$ cat config.mk
export PLATFORM = asap7
export DESIGN_NAME = module_rx_uart
export DESIGN_NICKNAME = d
export VERILOG_FILES = /design/src/rtl/module_rx_uart.sv
export SDC_FILE = /design/constraint.sdc
export NUM_CORES = 1
export LEC_CHECK = 0
export BUFFER_PORTS_ARGS = -buffer_cell BUFx2_ASAP7_75t_R
export CORE_MARGIN = 1
export CORE_UTILIZATION = 48
export CORNER = WC
export DETAILED_ROUTE_END_ITERATION = 16
export GPL_TIMING_DRIVEN = 0
export PLACE_DENSITY = 0.88
export SYNTH_ARGS = -nofsm -noshare
export SYNTH_HDL_FRONTEND = slang
export SYNTH_SLANG_ARGS = --single-unit
$ cat constraint.sdc
# times in ps, capacitances in fF
create_clock -name clk_i -period 600 [get_ports clk_i]
set_input_delay 120 -clock clk_i [delete_from_list [all_inputs] [get_ports clk_i]]
set_output_delay 120 -clock clk_i [all_outputs]
set_load 5 [all_outputs]
$ cat src/rtl/module_rx_uart.sv
// module_rx_uart: 8N1 UART receiver exposing a control/status register and a data register on the processor bus
// Ports: clk_i clock; rst_i synchronous active-low reset; rx_i asynchronous serial line (idle high);
//        we_proc_i/addr_proc_i/do_proc_i processor write (addr bit 2: 0 = control, 1 = data);
//        do_proc_o combinational read data; rx_done_o one-cycle pulse per committed byte
module module_rx_uart #(
  parameter int CLKS_PER_BIT = 10416
) (
  input  logic        clk_i,
  input  logic        rst_i,
  input  logic        rx_i,
  input  logic        we_proc_i,
  input  logic [31:0] addr_proc_i,
  input  logic [31:0] do_proc_i,
  output logic [31:0] do_proc_o,
  output logic        rx_done_o
);
  localparam int CW = $clog2(CLKS_PER_BIT);
  localparam logic [CW-1:0] LAST = CW'(CLKS_PER_BIT - 1);
  localparam logic [CW-1:0] MID = CW'(CLKS_PER_BIT / 2 - 1);
  typedef enum logic [1:0] {IDLE, START, DATA, STOP} state_t;
  state_t r_state, w_state;
  logic r_sync1, r_sync2, r_prev;
  logic [CW-1:0] r_cnt, w_cnt;
  logic [2:0] r_bit, w_bit;
  logic [7:0] r_shift, w_shift, r_data;
  logic r_new, r_ovr, r_ferr, r_done;
  logic w_fall, w_commit, w_ferr_set, w_wr_ctrl;
  logic w_new, w_ovr, w_ferr, w_unused;
  assign w_fall = r_prev & ~r_sync2;
  assign w_wr_ctrl = we_proc_i & ~addr_proc_i[2];
  // a hardware set in the same cycle as a processor clear wins
  assign w_new = w_commit | (r_new & ~(w_wr_ctrl & ~do_proc_i[0]));
  assign w_ovr = (w_commit & r_new) | (r_ovr & ~(w_wr_ctrl & ~do_proc_i[1]));
  assign w_ferr = w_ferr_set | (r_ferr & ~(w_wr_ctrl & ~do_proc_i[2]));
  assign do_proc_o = addr_proc_i[2] ? {24'b0, r_data} : {29'b0, r_ferr, r_ovr, r_new};
  assign rx_done_o = r_done;
  assign w_unused = ^{addr_proc_i[31:3], addr_proc_i[1:0], do_proc_i[31:3]};
  always_comb begin
    w_state = r_state;
    w_cnt = r_cnt + 1'b1;
    w_bit = r_bit;
    w_shift = r_shift;
    w_commit = 1'b0;
    w_ferr_set = 1'b0;
    case (r_state)
      IDLE: begin
        w_cnt = '0;
        if (w_fall) begin
          w_state = START;
          w_bit = '0;
        end
      end
      START: if (r_cnt == MID) begin
        w_cnt = '0;
        w_state = r_sync2 ? IDLE : DATA;
      end
      DATA: if (r_cnt == LAST) begin
        w_cnt = '0;
        w_shift[r_bit] = r_sync2;
        w_bit = r_bit + 1'b1;
        w_state = (r_bit == 3'd7) ? STOP : DATA;
      end
      STOP: if (r_cnt == LAST) begin
        // leaves at mid stop bit so a directly following start edge is caught
        w_cnt = '0;
        w_state = IDLE;
        w_commit = r_sync2;
        w_ferr_set = ~r_sync2;
      end
      default: w_state = IDLE;
    endcase
  end
  always_ff @(posedge clk_i) begin
    if (!rst_i) begin
      r_state <= IDLE;
      r_sync1 <= 1'b1;
      r_sync2 <= 1'b1;
      r_prev <= 1'b1;
      r_cnt <= '0;
      r_bit <= '0;
      r_shift <= '0;
      r_data <= '0;
      r_new <= 1'b0;
      r_ovr <= 1'b0;
      r_ferr <= 1'b0;
      r_done <= 1'b0;
    end else begin
      r_state <= w_state;
      r_sync1 <= rx_i;
      r_sync2 <= r_sync1;
      r_prev <= r_sync2;
      r_cnt <= w_cnt;
      r_bit <= w_bit;
      r_shift <= w_shift;
      r_data <= w_commit ? r_shift : r_data;
      r_new <= w_new;
      r_ovr <= w_ovr;
      r_ferr <= w_ferr;
      r_done <= w_commit;
    end
  end
endmodule

Word-level counts from Yosys, hierarchy flattened
Cells that the tools add are included.

Add/subtract/negate cells: 2. $lt $le $gt $ge: 2. Equal/unequal tests: 10. Multiplexer cells: 21. Bitwise operators: 20. Reductions and logical operators: 7.

Operators with widths (number): one-hot mux 14 bit (3 select lines) (1); two-way mux 14 bit (2); adder 14 x 1 -> 14 bit, second input constant (1); == test 14 x 13 -> 1 bit, second input constant (1); == test 14 bit, second input constant (1); two-way mux 2 bit (5); bitwise AND 1 bit (9); bitwise mux 8 bit (1); two-way mux 8 bit (1); inequality test 2 bit, second input constant (4); NOT 1 bit (8); one-hot mux 2 bit (4 select lines) (1); two-way mux 1 bit (6); two-way mux 3 bit (2); one-hot mux 3 bit (2 select lines) (1); == test 2 bit, second input constant (2); < comparator 3 x 4 -> 1 bit, second input constant (1); AND reduction 4 bit (1); adder 3 x 1 -> 3 bit, second input constant (1); demux 1 bit (select 3 bit) (1); == test 3 bit, second input constant (1); greater-or-equal comparator 3 x 1 -> 1 bit, second input constant (1); bitwise OR 1 bit (3); AND reduction 3 bit (1); other kinds (6) (6).

Register bits after elaboration: 42. Input bits: 68. Output and inout port bits: 33. Logic and storage cells: 74.

Longest topological paths before layout
Gate-level depths: netlist of run 1.

Depth after elaboration: 6. Depth in mapped cells: 7. Mapped depth without buffers: 5.

Least setup slack after synthesis of run 1
Ideal clock, no wire load.

Path type: register to register. Start: register r_cnt[8]. End: register r_shift[5]. Library setup time: 26.8 ps. Arrival: 418.8 ps. Path slack: 154.4 ps. Cell stages (with the launch flop): 7. Buffers on the path: 1. Clock period less this slack: 445.6 ps. Cell sequence: DFFHQNx1 > AND4x1 > AND5x2 > AND3x1 > AND4x2 > OA211x2 > BUFx6f.

Longest elaborated chain between the ends: 2.

Ends and longest elaborated chain: from (decl) (RTL line 23) `logic [CW-1:0] r_cnt, w_cnt;`; from (signal assigned) (RTL line 92) `r_cnt <= w_cnt;`; == test 14 bit (RTL line 57) `DATA: if (r_cnt == LAST) begin`; AND reduction 2 bit (no line); to (signal assigned) (RTL line 94) `r_shift <= w_shift;`; to (decl) (RTL line 25) `logic [7:0] r_shift, w_shift, r_data;`.

No other way between the ends. A chain may end at the register's enable or synchronous reset.

Worst setup path after layout of run 1
Start: register r_cnt[0]. End: register r_shift[5].

Same word-level chain as after synthesis.

==> results of run 1 <==
## worst min path at each step
stage	slack, ps	startpoint	depth (start not counted)	to
CTS	63	rx_i	2	r_sync1
global route	59	rx_i	2	r_sync1
finish	64	rx_i	2	r_sync1
floorplan	67	r_sync1	1	r_sync2
detailed placement	69	r_sync1	1	r_sync2
global placement	68	r_sync1	1	r_sync2
## logic make-up after synthesis
group           after synthesis
buf+inv                      74
xor+xnor                      3
other cells                   1
simple gates                102
flops                        42
compound gates               39
## worst max-delay path: cells and delay by family, from the launching register on
family | cells | cell delay [ps]
simple gates | 4 | 272
flops | 1 | 117
compound gates | 1 | 41
buf+inv | 1 | 23
## flip-flops by register name (all words and copies together) (netlist names)
| register | cells |
|---|---|
| rx_done_o | 1 |
| r_ferr | 1 |
| r_ovr | 1 |
| r_bit | 3 |
| r_new | 1 |
| r_sync2 | 1 |
| r_sync1 | 1 |
| r_data | 8 |
| r_state | 2 |
| r_cnt | 14 |
| r_prev | 1 |
| r_shift | 8 |
## layer usage
layer  share of wire  track usage  wire length, um  up-vias
M6                 0            0                0        0
M4             0.064      0.01759               31       32
M3              0.51       0.1234              246       98
M7                 0            0                0        -
M5             0.031      0.01674               15        0
M1                 -            -                -      918
M2              0.39       0.1281              191     1111
## through the flow
step                      hold slack (ps)  utilization  total power, mW  area, um^2  instances
after floorplan                     67.36            -          0.07811       33.87        284
final                               64.13       0.5636           0.1125       37.47        367
after global placement              68.21       0.5522          0.07944       36.71        359
after global routing                58.84       0.5636           0.1153       37.47        367
after detailed placement            68.95       0.5522          0.07952       36.71        359
after CTS                           63.25       0.5636           0.1128       37.47        367
## where the power goes
group	switching [mW]	internal, mW	total (mW)
Clock	0.0200	0.0157	0.0358
Sequential	0.000289	0.0650	0.0654
Combinational	0.00729	0.00362	0.0113
Total	0.0276	0.0844	0.113
## placed cells by master, fill, tap and decap left out, types with 2 or more instances in the layout
| master | n |
|---|---|
| AND2x2 | 7 |
| BUFx6f | 7 |
| OA21x2 | 13 |
| AND4x1 | 6 |
| OA211x2 | 18 |
| AND5x1 | 3 |
| OR4x2 | 3 |
| NAND2x1 | 30 |
| OR2x2 | 3 |
| NAND3x2 | 2 |
| DFFHQNx1 | 42 |
| AOI21x1 | 2 |
| OR4x1 | 3 |
| OR5x1 | 9 |
| AND3x1 | 16 |
| BUFx2 | 59 |
| NOR2x1 | 8 |
| OAI21x1 | 4 |
| INVx1 | 25 |
| OR3x1 | 7 |
| TIELOx1 | 24 |
| BUFx5 | 3 |
## cell type report
cell class | instances | area [um^2] | share of cell area
Multi-Input combinational cell | 144 | 15.25 | 0.4070
Tap cell | 60 | 1.750 | 0.04669
Timing Repair Buffer | 15 | 1.094 | 0.02918
Inverter | 25 | 1.094 | 0.02918
Sequential cell | 42 | 12.25 | 0.3268
Tie cell | 24 | 1.050 | 0.02802
Buffer | 49 | 4.228 | 0.1128
Clock buffer | 8 | 0.7582 | 0.02023
==> reports/results.tsv, run 1 <==
metric	value	unit
status	finished clean	
clock latency on the worst-skew pair	81	ps
Adder-Cell Fraction of Synth Area	0	
Critical Path RT	664	ps
Post-route DRC	0	
RR Endpoint	r_shift[5]	
TritonCTS clock tree	built	
library cells used by synthesis	33	
pre-CTS WS	133.5	ps
wire length per cell	1.322	um
Primary FF master, synth	DFFHQNx1	
P&R area growth vs syn	14.02	%
R2R depth	6	
Vias	2159	
Post-synth top cells	DFFHQNx1, BUFx2, NAND2x1	
die height	10.27	um
clock sinks	42	
drt pass-1 iters	3	
PortBufs	15	
class of the worst hold path	in2reg	
Synth Warn #	1	
share of cells above drive strength 1	0.4072	
drt via density	5.883	
CTS H-Tree Depth	2	
#FFs+latches synth	42	
fill count	347	
largest net degree at the start of global routing	13	
hold_buf cts	0	
ANT cells	0	
Final min period	472.8	ps
GP Congestion	0.4954	
sequential fraction of the synthesis area	0.3727	
vias in the first global route	2067	
drt initial violations	27	
syn avg cell area	0.1259	um^2
Core Area	66.48	um^2
post-synthesis compound-gate area fraction	0.1318	
max incr delay on CP	117	ps
Cells after Synth	261	
row cnt	30	
grt total ovfl	0	
Reg-to-Reg Start	r_cnt[0]	
CP arrival	536	ps
Setup-failing EPs final	0	
Worst Tran Pin Value	99.48	ps
post-synth top area share	0.3727	
count leader, synth	DFFHQNx1	
Yosys top cell by area	DFFHQNx1	
Async SR Flop Fraction	0	
fmax	2.115	GHz
CP Capture Point	r_shift[5]	
Worst setup startpoint	r_cnt[0]	
worst-path cell chain	OR4x1, NOR3x2, AND3x1, AND4x2, OA211x2, BUFx6f	
total CTS buffers	5	
Slowest-stage cell, CP	DFFHQNx1	
Die Wd	10.27	um
final max-slew violation count	0	
PD cells	3003	nW/um^2
RSZ-0062 raised after global routing	false	
Detail Placement HPWL	384.8	um
Rel. slew slack	0.6891	
XOR/XNOR Fraction of Synth Area	0.01508	
Die Footprint	105.6	um^2
final hold vios	0	
crit start category	register	
final period utilization	0.7880	
Initial Util	0.4943	
Lkg Pwr	533.3	nW
post-cts resize count	0	
Post-CTS Setup Bufs	0	
Synth Cell Area	32.86	um^2
Setup CP Type	reg2reg	
nets	374	
Max-Cap Viols	0	
largest family of logic cells by synthesized area	simple AND/OR/NAND/NOR gates	
critical path peak fanout	7	
first-pass GRT wire length	851	um
setup TNS	0	ps
clk slew on worst S/H paths	58	ps
Max Clock Skew	9.536	ps
Clock Tree Buf Depth	2	
GRT Overall Usage	0.05910	
top area cells in the synthesized netlist	DFFHQNx1, BUFx2, NAND2x1, OA211x2, AND3x1	
critical path endpoint category	register	
Post-DRT Antenna Nets	0	
fin worst setup slack	127.2	ps
simple logic cell fraction of the synthesized area	0.3172	
Peak supply drop	0.7544	mV
I/O pin count	101	
Root Buffer Master	BUFx2	
final wirelength	485	um
reg-to-reg slack, setup	127	ps
(Power assumes the default switching activity.)
==> run 2: changes to the inputs <==
--- a/config.mk
+++ b/config.mk
@@ -7,11 +7,11 @@
 export LEC_CHECK = 0
 export BUFFER_PORTS_ARGS = -buffer_cell BUFx2_ASAP7_75t_R
 export CORE_MARGIN = 1
-export CORE_UTILIZATION = 48
+export CORE_UTILIZATION = 45
 export CORNER = WC
 export DETAILED_ROUTE_END_ITERATION = 16
 export GPL_TIMING_DRIVEN = 0
-export PLACE_DENSITY = 0.88
+export PLACE_DENSITY = 0.87
 export SYNTH_ARGS = -nofsm -noshare
 export SYNTH_HDL_FRONTEND = slang
 export SYNTH_SLANG_ARGS = --single-unit
==> constraint.sdc (replaced) <==
# times in ps, capacitances in fF
create_clock -name clk_i -period 385 [get_ports clk_i]
set_input_delay 77 -clock clk_i [delete_from_list [all_inputs] [get_ports clk_i]]
set_output_delay 77 -clock clk_i [all_outputs]
set_load 5 [all_outputs]
==> run 2 against run 1 <==
Net effect:
- largest power group unchanged
- setup slack lost 180 ps
- cell count grew 11%
- fmax grew 9.2%
- critical path type unchanged
- combinational power grew 65%
- register-to-register slack lost 180 ps
- first-iteration DRC count grew 11%
- the flow now finishes with violations (negative setup slack)
- clock skew grew 0.66 ps
- critical endpoint is now r_cnt[13]
==> reports/results.tsv, run 2 (synthesis results as in run 1) <==
metric	value	unit	change
status	finished, violations left		
failing checks	negative setup slack		
reg-to-reg slack, setup	-48	ps	-175 ps
vias in the first global route	2210		+6.9%
final wirelength	612	um	+26%
most frequent cells in the layout	BUFx2, DFFHQNx1, NAND2x1, INVx1, TIELOx1		
clock latency on the worst-skew pair	88	ps	+7 ps
total CTS buffers	5		unchanged
final hold vios	0		unchanged
Post-DRT Antenna Nets	0		unchanged
fmax	2.310	GHz	+9.2%
Core Area	70.96	um^2	+6.7%
TritonCTS clock tree	built		
clk slew on worst S/H paths	72	ps	+14 ps
ANT cells	0		unchanged
R2R depth	7		+1
Vias	2435		+13%
Max Clock Skew	10.20	ps	+0.6622 ps
largest register by flop count	r_cnt		
PortBufs	15		unchanged
clock share of power	0.316		-0.002
fin worst setup slack	-47.91	ps	-175.1 ps
Peak supply drop	1.378	mV	+83%
commonest non-fill, non-tap cell in the layout	BUFx2		
setup TNS	-1241	ps	-1241 ps
P&R area growth vs syn	27.91	%	
Hold Slack	13.04	ps	-51.09 ps
Die Footprint	111.2	um^2	+5.3%
Post-DP Area	37.31	um^2	+1.6%
RSZ-0062 raised after global routing	true		
final max-slew violation count	0		unchanged
first-pass GRT wire length	936	um	+10%
Max-Cap Viols	0		unchanged
final cell count without fillers	409		+11%
Initial Util	0.4631		-0.03118
die height	10.55	um	+2.6%
share of cells above drive strength 1	0.4870		+0.07987
largest net degree at the start of global routing	17		+4
drt via density	5.954		+1.2%
max FFs per register	14		unchanged
critical path peak fanout	6		-1
critical path endpoint category	register		
final period utilization	1.124		+0.3364
Setup-failing EPs final	39		+39
Worst Tran Pin Value	105.0	ps	+5.556 ps
Switching Share	0.2946		+0.04938
RR Endpoint	r_cnt[13]		
Detail Placement HPWL	393	um	+2.1%
Die Wd	10.55	um	+2.6%
Final min period	432.9	ps	-39.89 ps
Final Cell Area	42.03	um^2	+12%
placed insts	361		+0.56%
worst hold start	rx_i		
CTS H-Tree Depth	2		unchanged
CP arrival	523	ps	-13 ps
Critical Path RT	475	ps	-188 ps
GP Congestion	0.5047		+1.9%
WHS Endpoint	r_sync1		
GRT Overall Usage	0.06339		+0.004289
Sequential Power Share	0.578		-0.003
crit start category	register		
Setup CP Type	reg2reg		
wire length per cell	1.496	um	+13%
Rel. slew slack	0.6718		-0.01736
Largest regs	r_cnt (14), r_data (8), r_shift (8)		
Clock Tree Buf Depth	2		unchanged
PD cells	4198	nW/um^2	+40%
Worst Hold Depth	2		unchanged
Post-route DRC	0		unchanged
grt total ovfl	0		unchanged
drt pass-1 iters	4		+1
row cnt	31		+3.3%
Root Buffer Master	BUFx2		
drt initial violations	30		+11%
clock sinks	42		unchanged
Lkg Pwr	643.9	nW	+21%
Reg-to-Reg Start	r_cnt[0]		
combinational share of power	0.105		+0.004
class of the worst hold path	in2reg		
P_int	123.8	uW	+47%
I/O pin count	101		unchanged
P_sw	52.00	uW	+88%
nets	414		+11%
-- run 2: power groups by stage --
stage	Combinational, mW	Sequential (mW)	Clock, mW
global placement	0.0174	0.106	0
detailed placement	0.0174	0.106	0
global route	0.0194	0.102	0.0592
floorplan	0.0153	0.106	0
finish	0.0186	0.102	0.0558
CTS	0.0180	0.102	0.0555
-- run 2: worst max-delay path, stage by stage, from the launching register on --
cell	delay, ps
DFFHQNx1	110
BUFx3	39
OR3x1	50
OR5x1	81
OA21x2	40
OA21x2	50
BUFx6f	37
AND2x4	27
-- run 2: metal layers --
| metal | wire (um) | vias up | global-route usage | share of wire |
|---|---|---|---|---|
| M7 | 0 | - | 0 | 0 |
| M6 | 0 | 0 | 0 | 0 |
| M5 | 18 | 0 | 0.01330 | 0.029 |
| M4 | 43 | 27 | 0.02264 | 0.070 |
| M3 | 324 | 129 | 0.1374 | 0.53 |
| M2 | 226 | 1279 | 0.1320 | 0.37 |
| M1 | - | 1000 | - | - |
-- run 2: repair_timing --
item	4_1_cts	5_1_grt
hold buffers	0	0
gates cloned	1	2
setup buffers	25	22
endpoints found under the setup margin	36	41
pin swaps	30	22
resized for setup	9	8
-- run 2: final cells by class --
| class | instances | area, um^2 |
|---|---|---|
| Fill cell | 330 | 28.93 |
| Multi-Input combinational cell | 145 | 16.17 |
| Sequential cell | 42 | 12.25 |
| Timing Repair Buffer | 64 | 5.453 |
| Buffer | 39 | 3.281 |
| Tap cell | 62 | 1.808 |
| Inverter | 25 | 1.094 |
| Tie cell | 24 | 1.050 |
| Clock inverter | 3 | 0.5686 |
| Clock buffer | 5 | 0.3645 |
-- run 2: through the flow --
step | utilization | setup WS, ps | power, mW
after detailed placement | 0.5258 | -64.43 | 0.1238
after global routing | 0.5924 | -58.87 | 0.1808
after global placement | 0.5258 | -59.68 | 0.1237
after floorplan | - | -44.48 | 0.1216
after CTS | 0.5611 | -40.25 | 0.1755
final | 0.5924 | -47.91 | 0.1765
-- run 2: worst max path at each step --
stage,slack [ps],endpoint,cells after the start,startpoint
2_1_floorplan,-44,r_shift[3],6,r_cnt[0]
3_3_place_gp,-60,r_shift[3],6,r_cnt[0]
3_5_place_dp,-64,r_shift[3],6,r_cnt[0]
4_1_cts,-40,r_cnt[13],5,r_cnt[4]
5_1_grt,-59,r_cnt[13],7,r_cnt[1]
6_report,-48,r_cnt[13],7,r_cnt[0]
==> run 3: changes to the inputs <==
--- a/config.mk
+++ b/config.mk
@@ -5,9 +5,10 @@
 export SDC_FILE = /design/constraint.sdc
 export NUM_CORES = 1
 export LEC_CHECK = 0
+export ABC_AREA = 1
 export BUFFER_PORTS_ARGS = -buffer_cell BUFx2_ASAP7_75t_R
 export CORE_MARGIN = 1
-export CORE_UTILIZATION = 45
+export CORE_UTILIZATION = 46
 export CORNER = WC
 export DETAILED_ROUTE_END_ITERATION = 16
 export GPL_TIMING_DRIVEN = 0
==> run 3 against run 2 <==
Net effect:
- the run now ends clean
- synthesized area grew 8.8%
- worst hold slack gained 7.8 ps
- critical path type unchanged
- clock power grew 20%
- non-clock buffer count shrank 31
- sequential power is essentially flat
- combinational power grew 76%
- setup slack gained 50 ps
- first-iteration DRC count grew 50%
- synthesized cell count grew 13%
- sequential share of layout area shrank 1.1 points
- largest cell class unchanged
==> reports/results.tsv, run 3 <==
metric	value	unit	change
Final min period	382.8	ps	-50.10 ps
Rel. slew slack	0.6864		+0.01460
fill count	379		+15%
Max-Cap Viols	0		unchanged
nets	434		+4.8%
Final Cell Area	43.68	um^2	+3.9%
commonest non-fill, non-tap cell in the layout	BUFx2		
PortBufs	16		+1
CTS H-Tree Depth	2		unchanged
wire length per cell	1.378	um	-7.9%
Setup CP Type	reg2reg		
Lkg Pwr	602.8	nW	-6.4%
drt via density	5.659		-4.9%
status	finished clean		
drt initial violations	45		+50%
fmax	2.612	GHz	+13%
Setup-failing EPs final	0		-100%
syn avg cell area	0.1216	um^2	-3.4%
Max Clock Skew	7.372	ps	-2.827 ps
total CTS buffers	5		unchanged
Slowest-stage cell, CP	DFFHQNx1		
vias in the first global route	2218		+0.36%
TritonCTS clock tree	built		
most frequent cells in the layout	BUFx2, DFFHQNx1, NOR2x1, INVx1		
setup TNS	0	ps	+1241 ps
Root Buffer Master	BUFx2		
Post-synth top cells	DFFHQNx1, NOR2x1, INVx1		
reg-to-reg slack, setup	2	ps	+50 ps
Post-DRT Antenna Nets	0		unchanged
hold_buf cts	0		unchanged
post-synth top area share	0.3424		-0.03023
Clock Tree Buf Depth	2		unchanged
final max-slew violation count	0		unchanged
share of cells above drive strength 1	0.3815		-0.1056
Worst Hold Depth	2		unchanged
Worst setup startpoint	r_cnt[6]		
P&R area growth vs syn	22.14	%	
clock sinks	42		unchanged
Post-route DRC	0		unchanged
first-pass GRT wire length	949	um	+1.4%
max incr delay on CP	111	ps	about the same
R2R depth	8		+1
max FFs per register	14		unchanged
GP Congestion	0.5307		+5.2%
CP arrival	443	ps	-80 ps
CP Capture Point	r_cnt[10]		
critical path endpoint category	register		
Peak supply drop	2.365	mV	+72%
Largest regs	r_cnt (14), r_data (8), r_shift (8)		
Reg-to-Reg Start	r_cnt[6]		
Cells after Synth	294		+13%
largest register by flop count	r_cnt		
Detail Placement HPWL	425.6	um	+8.3%
critical path peak fanout	7		+1
Synth Warn #	1		unchanged
Critical Path RT	445	ps	-30 ps
Post-DP Area	39.80	um^2	+6.7%
drt pass-1 iters	3		-1
#FFs+latches synth	42		unchanged
clock latency on the worst-skew pair	82	ps	-6 ps
Primary FF master, synth	DFFHQNx1		
die height	10.82	um	+2.6%
largest net degree at the start of global routing	14		-3
crit start category	register		
Vias	2439		+0.16%
Die Wd	10.82	um	+2.6%
I/O pin count	101		unchanged
row cnt	32		+3.2%
sequential fraction of the synthesis area	0.3424		-0.03023
RR Endpoint	r_cnt[10]		
Die Footprint	117.0	um^2	+5.2%
class of the worst hold path	in2reg		
GRT Overall Usage	0.06261		-0.0007782
grt total ovfl	0		unchanged
final wirelength	594	um	-2.9%
count leader, synth	DFFHQNx1		
worst-path cell chain	INVx1, NAND2x1, NOR2x1, NAND2x1, OAI21x1, NAND2x2, NAND2x2, NOR3x1		
Synth Cell Area	35.77	um^2	+8.8%
final hold vios	0		unchanged
Yosys top cell by area	DFFHQNx1		
final period utilization	0.9943		-0.1301
Initial Util	0.4732		+0.01007
clk slew on worst S/H paths	59	ps	-13 ps
Worst Tran Pin Value	100.4	ps	-4.673 ps
Core Area	75.58	um^2	+6.5%
PD cells	4696	nW/um^2	+12%
ANT cells	0		unchanged
top area cells in the synthesized netlist	DFFHQNx1, NOR2x1, AOI21x1, BUFx2, NAND2x1		
library cells used by synthesis	27		-18%
Async SR Flop Fraction	0		unchanged
[run 3: cell families (layout without fill, tap and decap cells)]
| group | after synthesis | after routing | share of synthesized area |
|---|---|---|---|
| XOR/XNOR | 10 | 10 | 0.04484 |
| buffers and inverters | 69 | 118 | 0.1129 |
| AND/OR/NAND/NOR | 114 | 115 | 0.3204 |
| other | 1 | 24 | 0.001223 |
| flip-flops | 42 | 42 | 0.3424 |
| AO/OA/AOI/OAI | 58 | 58 | 0.1781 |
[run 3: cell type report]
cell class,count,area (um^2),area share
Multi-Input combinational cell,183,20.15,0.4613
Clock inverter,1,0.07290,0.001669
Clock buffer,7,0.8748,0.02003
Sequential cell,42,12.25,0.2804
Tap cell,64,1.866,0.04272
Tie cell,24,1.050,0.02403
Buffer,31,2.333,0.05340
Timing Repair Buffer,41,3.383,0.07744
Inverter,38,1.706,0.03905
[run 3: worst min path at each step]
stage,endpoint,start
4_1_cts,r_sync1,rx_i
3_3_place_gp,r_sync2,r_sync1
6_report,r_sync1,rx_i
3_5_place_dp,r_sync2,r_sync1
5_1_grt,r_sync1,rx_i
2_1_floorplan,r_sync2,r_sync1
[run 3: routing by layer]
metal / GRT usage / routed length [um] / part of all wire / vias to the layer above
M5: 0.02370 / 20 / 0.034 / 0
M3: 0.1303 / 294 / 0.49 / 127
M6: 0 / 0 / 0 / 0
M4: 0.02068 / 62 / 0.10 / 20
M7: 0 / 0 / 0 / -
M1: - / - / - / 1023
M2: 0.1291 / 216 / 0.36 / 1269
[run 3: metrics by stage]
step                setup slack (ps)  hold slack, ps  total power [mW]  utilization  instances
floorplan                     0.3922           67.36            0.1365            -        317
global placement              -22.03           68.27            0.1395       0.5266        397
detailed placement            -28.41           68.84            0.1397       0.5266        397
CTS                           -14.50           20.29            0.2041       0.5608        424
global route                  -10.63           14.19            0.2111       0.5779        431
finish                         2.188           20.86            0.2051       0.5779        431
[run 3: timing repair]
| action | 4_1_cts | 5_1_grt |
|---|---|---|
| endpoints found under the setup margin | 27 | 16 |
| hold endpoints to repair | 0 | 0 |
| pin swaps | 2 | 11 |
| cloned | 1 | 0 |
| setup buffers | 18 | 7 |
| resized for setup | 0 | 10 |
[run 3: worst max-delay path: cells and delay by family (launching register included)]
kind,cells,cell delay [ps]
buffers and inverters,1,37
AND/OR/NAND/NOR,6,184
flip-flops,1,111
AO/OA/AOI/OAI,1,25
[run 3: power by group]
part | internal, mW | switching, mW
Sequential | 0.103 | 0.00181
Combinational | 0.0103 | 0.0221
Clock | 0.0337 | 0.0335
